--- src/rtl/demux_pkg.sv ---
// Shared types and helpers for the 1-to-4 stream dispatch controller.
package demux_pkg;

    localparam int NCH  = 4;
    localparam int SELW = 2;

    typedef enum logic {
        EMPTY = 1'b0,
        FULL  = 1'b1
    } dispatch_state_t;

    function automatic logic [NCH-1:0] onehot4(input logic [SELW-1:0] sel);
        logic [NCH-1:0] v;
        v      = '0;
        v[sel] = 1'b1;
        return v;
    endfunction

endpackage

--- src/rtl/demux_dispatch_ctrl_if.sv ---
// Stream bus between one producer, the dispatch controller and four sinks.
interface demux_dispatch_ctrl_if
    import demux_pkg::*;
#(
    parameter int DW   = 8,
    parameter int CNTW = 8
);
    logic            mode;
    logic [SELW-1:0] in_sel;
    logic [DW-1:0]   in_data;
    logic            in_valid;
    logic            in_ready;
    logic [DW-1:0]   out_data;
    logic [NCH-1:0]  out_valid;
    logic [NCH-1:0]  out_ready;
    logic [SELW-1:0] rr_ptr;
    logic [CNTW-1:0] xfer_cnt;

    modport master (
        output mode, in_sel, in_data, in_valid, out_ready,
        input  in_ready, out_data, out_valid, rr_ptr, xfer_cnt
    );

    modport slave (
        input  mode, in_sel, in_data, in_valid, out_ready,
        output in_ready, out_data, out_valid, rr_ptr, xfer_cnt
    );
endinterface

--- src/rtl/rr_ptr4.sv ---
// Two-bit round-robin channel pointer; wraps 3 -> 0 on each enabled step.
module rr_ptr4
    import demux_pkg::*;
(
    input  logic            clk,
    input  logic            rst,
    input  logic            inc,
    output logic [SELW-1:0] ptr
);
    logic [SELW-1:0] ptr_q, ptr_d;

    always_comb begin
        ptr_d = inc ? ptr_q + SELW'(1) : ptr_q;
    end

    always_ff @(posedge clk or posedge rst) begin
        if (rst) ptr_q <= '0;
        else     ptr_q <= ptr_d;
    end

    assign ptr = ptr_q;
endmodule

--- src/rtl/demux_dispatch_ctrl.sv ---
// One-entry buffered 1-to-4 stream demultiplexer, steered or round-robin,
// with pass-through refill so a ready sink sustains one word per cycle.
module demux_dispatch_ctrl
    import demux_pkg::*;
#(
    parameter int DW   = 8,
    parameter int CNTW = 8
) (
    input logic                  clk,
    input logic                  rst,
    demux_dispatch_ctrl_if.slave bus
);
    dispatch_state_t state_q, state_d;
    logic [DW-1:0]   data_q, data_d;
    logic [SELW-1:0] tgt_q, tgt_d;
    logic [NCH-1:0]  valid_q, valid_d;
    logic [CNTW-1:0] cnt_q, cnt_d;

    logic [SELW-1:0] rr_ptr;
    logic [SELW-1:0] next_tgt;
    logic            in_ready;
    logic            accept;
    logic            xfer;

    rr_ptr4 u_rr_ptr (
        .clk (clk),
        .rst (rst),
        .inc (accept & bus.mode),
        .ptr (rr_ptr)
    );

    // Refill is allowed in the same cycle the held word leaves.
    assign in_ready = ~rst & ((state_q == EMPTY) | bus.out_ready[tgt_q]);
    assign accept   = bus.in_valid & in_ready;
    assign xfer     = valid_q[tgt_q] & bus.out_ready[tgt_q];
    assign next_tgt = bus.mode ? rr_ptr : bus.in_sel;

    always_comb begin
        state_d = state_q;
        data_d  = data_q;
        tgt_d   = tgt_q;
        valid_d = valid_q;
        cnt_d   = xfer ? cnt_q + CNTW'(1) : cnt_q;
        if (xfer) begin
            state_d = EMPTY;
            valid_d = '0;
        end
        if (accept) begin
            state_d = FULL;
            data_d  = bus.in_data;
            tgt_d   = next_tgt;
            valid_d = onehot4(next_tgt);
        end
    end

    always_ff @(posedge clk or posedge rst) begin
        if (rst) begin
            state_q <= EMPTY;
            data_q  <= '0;
            tgt_q   <= '0;
            valid_q <= '0;
            cnt_q   <= '0;
        end else begin
            state_q <= state_d;
            data_q  <= data_d;
            tgt_q   <= tgt_d;
            valid_q <= valid_d;
            cnt_q   <= cnt_d;
        end
    end

    assign bus.in_ready  = in_ready;
    assign bus.out_data  = data_q;
    assign bus.out_valid = valid_q;
    assign bus.rr_ptr    = rr_ptr;
    assign bus.xfer_cnt  = cnt_q;
endmodule

--- src/flat_wrapper.sv ---
// flat-port wrapper written by rule: the top's interface ports become plain ports
module demux_dispatch_ctrl_flat import demux_pkg::*;
#(
    parameter int DW   = 8,
    parameter int CNTW = 8
)
  (clk, rst, bus_mode, bus_in_sel, bus_in_data, bus_in_valid, bus_out_ready, bus_in_ready, bus_out_data, bus_out_valid, bus_rr_ptr, bus_xfer_cnt);
  demux_dispatch_ctrl_if #(.DW(DW), .CNTW(CNTW)) bus_i ();
  input logic clk;
  input logic rst;
  input wire logic [$bits(bus_i.mode)-1:0] bus_mode;
  input wire logic [$bits(bus_i.in_sel)-1:0] bus_in_sel;
  input wire logic [$bits(bus_i.in_data)-1:0] bus_in_data;
  input wire logic [$bits(bus_i.in_valid)-1:0] bus_in_valid;
  input wire logic [$bits(bus_i.out_ready)-1:0] bus_out_ready;
  output wire logic [$bits(bus_i.in_ready)-1:0] bus_in_ready;
  output wire logic [$bits(bus_i.out_data)-1:0] bus_out_data;
  output wire logic [$bits(bus_i.out_valid)-1:0] bus_out_valid;
  output wire logic [$bits(bus_i.rr_ptr)-1:0] bus_rr_ptr;
  output wire logic [$bits(bus_i.xfer_cnt)-1:0] bus_xfer_cnt;
  assign bus_i.mode = bus_mode;
  assign bus_i.in_sel = bus_in_sel;
  assign bus_i.in_data = bus_in_data;
  assign bus_i.in_valid = bus_in_valid;
  assign bus_i.out_ready = bus_out_ready;
  assign bus_in_ready = bus_i.in_ready;
  assign bus_out_data = bus_i.out_data;
  assign bus_out_valid = bus_i.out_valid;
  assign bus_rr_ptr = bus_i.rr_ptr;
  assign bus_xfer_cnt = bus_i.xfer_cnt;
  demux_dispatch_ctrl #(.DW(DW), .CNTW(CNTW)) u_core (.clk(clk), .rst(rst), .bus(bus_i));
endmodule
--- config.mk ---
export PLATFORM = asap7
export DESIGN_NAME = demux_dispatch_ctrl_flat
export DESIGN_NICKNAME = d
export VERILOG_FILES = /design/src/rtl/demux_pkg.sv /design/src/rtl/demux_dispatch_ctrl_if.sv /design/src/rtl/rr_ptr4.sv /design/src/rtl/demux_dispatch_ctrl.sv /design/src/flat_wrapper.sv
export SDC_FILE = /design/constraint.sdc
export NUM_CORES = 1
export LEC_CHECK = 0
export BUFFER_PORTS_ARGS = -buffer_cell BUFx2_ASAP7_75t_R
export CORE_AREA = 1.2 1.2 6.6 9
export CORNER = BC
export DETAILED_ROUTE_END_ITERATION = 10
export DIE_AREA = 0 0 7.8 10.2
export PLACE_DENSITY_LB_ADDON = 0.2
export SLEW_MARGIN = 20
export SYNTH_ARGS = -nofsm -noshare
export SYNTH_HDL_FRONTEND = slang
export SYNTH_HIERARCHICAL = 1
export SYNTH_MINIMUM_KEEP_SIZE = 0
export SYNTH_SLANG_ARGS = --single-unit
--- constraint.sdc ---
# times in ps, capacitances in fF
create_clock -name clk -period 246 [get_ports clk]
set_input_delay 12.3 -clock clk [delete_from_list [all_inputs] [get_ports clk]]
set_output_delay 12.3 -clock clk [all_outputs]
set_load 2 [all_outputs]
Yosys cells after proc, flatten, opt, wreduce, memory -nomap -nowiden --
Cells that the tools add are included.
Operators by class: add/subtract/negate cells 2, mux-type cells 11, order comparisons 3, reduce and logical (&&, ||, !) cells 2, bitwise logic cells 7
Operators with widths (count):
- $add A8 B1 Y8 const B | 1
- $mux W4 | 2
- $lt A2 B3 Y1 const B | 2
- $mux W1 | 5
- $and A1 B1 Y1 | 4
- $bmux W1 S2 | 2
- $add A2 B1 Y2 const B | 1
- $demux W1 S2 | 1
- $ge A2 B1 Y1 const B | 1
- $mux W2 | 1
- $not A1 Y1 | 2
- $reduce_bool A2 Y1 | 1
- $logic_and A1 B1 Y1 | 1
- $or A1 B1 Y1 | 1
Word-level totals: register bits 25, output and inout bits 23, word-level logic and storage cells 31, input bits 18

Logic depth before layout (Yosys ltp) --
word-level depth 6, mapped depth 7, mapped depth without buffers 6

Hierarchy --
Netlist, hierarchy kept.
By module, submodules not included:
- demux_dispatch_ctrl | area each 18.152 µm², seq. area each 8.719 µm², instances 1, cells an instance 123
- rr_ptr4 | area each 1.458 µm², seq. area each 0.758 µm², instances 1, cells an instance 9

Least setup slack after synthesis --
No wires, ideal clock.
path type register to register, start point register u_core.tgt_q[1], end point register u_core.u_rr_ptr.ptr_q[1], in the netlist u_core/u_rr_ptr/ptr[1], slack 51.2 ps, data required time 230.7 ps, path buffers 1, library setup time 15.3 ps, period minus slack after synthesis 194.8 ps, data arrival time 179.5 ps, cell stages (with the launch flop) 8, cells stage by stage DFFASRHQNx1 > NOR2x1 > OA211x2 > AO211x2 > BUFx6f > NOR2x1 > AND2x4 > XNOR2x1
On the way: cells in the longest elaborated chain, start to end 6
RTL lines:
- from (decl) | line demux_dispatch_ctrl.sv:15 | logic [SELW-1:0] tgt_q, tgt_d;
- from (signal assigned) | line demux_dispatch_ctrl.sv:66 | tgt_q <= tgt_d;
- $bmux W1 S2 | line demux_dispatch_ctrl.sv:33 | assign in_ready = ~rst & ((state_q == EMPTY) | bus.out_ready[tgt_q]);
- $mux W1 (not written as such) | line demux_dispatch_ctrl.sv:33
- $or A1 B1 Y1 | line demux_dispatch_ctrl.sv:33
- $and A1 B1 Y1 | line demux_dispatch_ctrl.sv:33
- $and A1 B1 Y1 | line demux_dispatch_ctrl.sv:34 | assign accept = bus.in_valid & in_ready;
- $and A1 B1 Y1 | line demux_dispatch_ctrl.sv:28 | .inc (accept & bus.mode),
- to (signal assigned) | line rr_ptr4.sv:18 | else ptr_q <= ptr_d;
- to (decl) | line rr_ptr4.sv:10 | logic [SELW-1:0] ptr_q, ptr_d;
No other way between the ends. The select of a mux whose other input is x is not followed. A chain may end at the register's enable or synchronous reset.

Worst setup path after layout --
start point register u_core.tgt_q[0], end point register u_core.u_rr_ptr.ptr_q[1], in the netlist u_core/u_rr_ptr/ptr[1]
Same word-level chain as after synthesis.

==> results.md <==
## Power and ir drop
- **pwr dens** 30,400 nW/um^2
- **P_int** 0.480 mW
- **worst vdd ir** 9980 uV
- **leakage power summed over all cells** 12.5 nW
- **power share of the sequential group** 38.2%
- **Net Sw Power** 0.315 mW
- **clock share of power** 8.8%
- **sw frac** 39.6%
- **Logic pwr share** 53.0%

## Min path
- **min-delay worst type** input port to flip-flop
- **number of cells on the worst hold path** 4
- **Hold Crit Start** bus_in_sel[1]
- **end point of the worst hold path** u_core/bus.out_valid[1]$_DFFE_PP0P_

## Routing
- **average wire length per cell after detail routing** 1.43 um
- **via density per instance** 5.27
- **count of vias placed by the detailed router** 1,403
- **Initial DRC Count** 29
- **M2 Wirelength** 112 um
- **length of the first detailed-routing pass in iterations** 2
- **number of antenna-violating nets in the routed design** 0
- **total wirelength of the detailed-routed design** 381 um
- **detailed-routed wire length on M3** 219 um
- **length of routed M4 wiring** 32 um
- **final routed DRC violation total** 0

## STA
- **unrepaired setup endpoints after global routing** false
- **max-slew violations** 0
- **normalized max-slew margin** 78.9%
- **peak clock frequency supported by timing** 4.99 GHz
- **final setup violation count** 0
- **clock skew after layout** 3.47 ps
- **share of the clock period used by the worst path after layout** 81.4%
- **Min Clock Period, post-route** 200 ps
- **final hold violations** 0
- **Worst Max-Slew Pin Slew** 67.5 ps
- **worst hold slack after final layout** 6.69 ps
- **Final TNS setup** 0 ps

## Clock network
- **Clock Tree Buf Depth** 2
- **master cell of the clock root buffer** BUFx2_ASAP7_75t_R
- **clock tree from TritonCTS** done
- **clock transition at the registers of the reported paths** 32 ps
- **H-tree depth** 1
- **clock sink total** 25
- **clock insertion delay at the later pin of the skew report** 37 ps
- **clock buffer count from CTS** 3
- **number of instances resized during post-cts repair** 0

## Final layout
- **most common cell after layout, fill and taps aside** BUFx2_ASAP7_75t_R
- **Non-Filler Cell Area, Final** 26.1 um^2
- **antenna diode count** 0
- **share of cells above drive strength 1** 46.2%
- **number of nets in the layout** 229
- **layout overhead on the synthesized area** 33.3%
- **post-route non-filler standard cell count** 266
- **top library cells by usage in the layout, fill and taps aside** BUFx2_ASAP7_75t_R, DFFASRHQNx1_ASAP7_75t_R, TIEHIx1_ASAP7_75t_R

## Place
- **DP Cell Count** 249
- **detailed placer's ending HPWL** 299 um
- **weighted congestion reported at the end of routability-driven placement** 0.465
- **Port Buffers** 40
- **instance area at placement** 24.9 um^2

## Logic synthesis
- **Seq/Total Area, Yosys** 48.3%
- **Ys Warns** 34
- **cell area after synthesis** 19.6 um^2
- **top cells by area, synth** DFFASRHQNx1_ASAP7_75t_R, OA21x2_ASAP7_75t_R, XNOR2x1_ASAP7_75t_R
- **number of standard cells after synthesis** 132
- **Synth Register Bits** 25
- **area share of the largest cell type after synthesis** 48.3%
- **Avg Synthesized Cell Area** 0.149 um^2
- **count of unique library cells instantiated by Yosys** 27
- **largest area contributor in the netlist** DFFASRHQNx1_ASAP7_75t_R

## Critical path
- **endpoint required time on the critical path** 271 ps
- **number of cells on the worst reg-to-reg path** 6
- **Critical Path AT** 225 ps
- **flop-to-flop setup slack** 46 ps
- **origin of the critical flop-to-flop path** u_core/tgt_q[0]$_DFFE_PP0P_
- **endpoint type of the worst setup path** flip-flop
- **category of the critical setup timing path** flip-flop to flip-flop
- **CP max FO** 14
- **Critical Path Start Type** flip-flop
- **destination of the worst register-to-register timing path** u_core/u_rr_ptr/ptr[1]$_DFFE_PP0P_

## Die
- **total number of placement rows** 28
- **Die ar.** 79.6 um^2
- **io pins** 41
- **die width** 7.80 um
- **Core Area** 40.4 um^2
- **initial cell density of the core** 48.5%
- **vertical extent of the die** 10.2 um

## Global route
- **global-route wire length before repair** 627 um
- **Overall Global Routing Usage** 6.16%
- **via count of the first global-routing pass** 1,382
- **Remaining Overflow, GRT** 0
- **maximum number of pins on one net before global-route repair** 24

## Run status
- **status** completed

## Run
- **max-cap viol count** 0

## power by group through the flow
stage	Sequential [mW]	Combinational, mW	Clock, mW
after global placement	0.308	0.415	0
final	0.304	0.422	0.0698
after global routing	0.308	0.441	0.0758
after CTS	0.304	0.425	0.0699
after detailed placement	0.309	0.419	0
after floorplan	0.302	0.331	0
## layer usage
metal  vias up  part of all wire [%]  track usage, %
M7           -                     0               0
M6           0                     0               0
M4          28                   8.4            2.54
M1         537                     -               -
M5           0                   4.5            1.91
M3          76                    57            14.8
M2         762                    29            10.3
## cells in the mapped netlist (all sizes together)
cell        n
OR2        10
AND2        6
OAI21       2
NOR2        3
AND3        2
AO32        4
AOI21       2
BUF         4
OA21       12
INV        28
DFFASRHQN  25
TIEHI       2
XNOR2      10
OA211       1
NAND2       3
OR4         5
OR3         6
AO211       1
NOR3        3
AO21        3
## per-stage QoR
step	utilization, %	power [mW]	setup WS [ps]
3_3_place_gp	61.6	0.723	55.9
5_1_grt	64.7	0.826	41.2
2_1_floorplan	-	0.633	51.2
3_5_place_dp	61.6	0.727	51.7
6_report	64.7	0.796	45.7
4_1_cts	64.7	0.799	46.5
## flip-flops by register name (all words and copies together), names as in the netlist
signal and cells:
u_core/tgt_q 2, u_core/bus.out_data 8, u_core/bus.out_valid 4, u_core/u_rr_ptr/ptr 2, u_core/state_q 1, u_core/bus.xfer_cnt 8
## final cells by class
cell class	instances	area, um^2
clock buffers	3	0.219
fillers	239	14.3
flip-flops and latches	25	9.48
tie cells	25	1.09
well taps	56	1.63
inverters	28	1.31
clock inverters	1	0.0875
multi-input cells	73	8.28
repair buffers	55	4.04
## what timing repair did
action,CTS,global route
hold endpoints to repair,19,0
hold buffers,13,0
setup buffers,0,0
## worst max path at each step
stage | from | to | slack [ps] | cells after the start
floorplan | u_core/tgt_q[1]$_DFFE_PP0P_ | u_core/u_rr_ptr/ptr[1]$_DFFE_PP0P_ | 51 | 7
global placement | u_core/tgt_q[0]$_DFFE_PP0P_ | u_core/u_rr_ptr/ptr[1]$_DFFE_PP0P_ | 56 | 6
detailed placement | u_core/tgt_q[0]$_DFFE_PP0P_ | u_core/u_rr_ptr/ptr[1]$_DFFE_PP0P_ | 52 | 6
CTS | u_core/tgt_q[0]$_DFFE_PP0P_ | u_core/u_rr_ptr/ptr[1]$_DFFE_PP0P_ | 46 | 6
global route | u_core/tgt_q[0]$_DFFE_PP0P_ | u_core/u_rr_ptr/ptr[1]$_DFFE_PP0P_ | 41 | 6
finish | u_core/tgt_q[0]$_DFFE_PP0P_ | u_core/u_rr_ptr/ptr[1]$_DFFE_PP0P_ | 46 | 6
## critical path, stage by stage, from the launching register on
cell                     delay (ps)
DFFASRHQNx1_ASAP7_75t_R          61
NAND2x1_ASAP7_75t_R               8
OA211x2_ASAP7_75t_R              33
AO211x2_ASAP7_75t_R              33
NOR2x1_ASAP7_75t_R               18
AND2x4_ASAP7_75t_R               16
XNOR2x1_ASAP7_75t_R              15
## cells by family after synthesis
kind of cell | after synthesis | synth area share [%]
AOI/OAI and AO/OA | 25 | 14.1
buffers and inverters | 32 | 9.00
DFF | 25 | 48.3
xor gates and xnor gates | 10 | 8.70
other | 2 | 0.446
and+or+nand+nor | 38 | 19.4
Note: power is estimated with default switching activity, not from simulation.
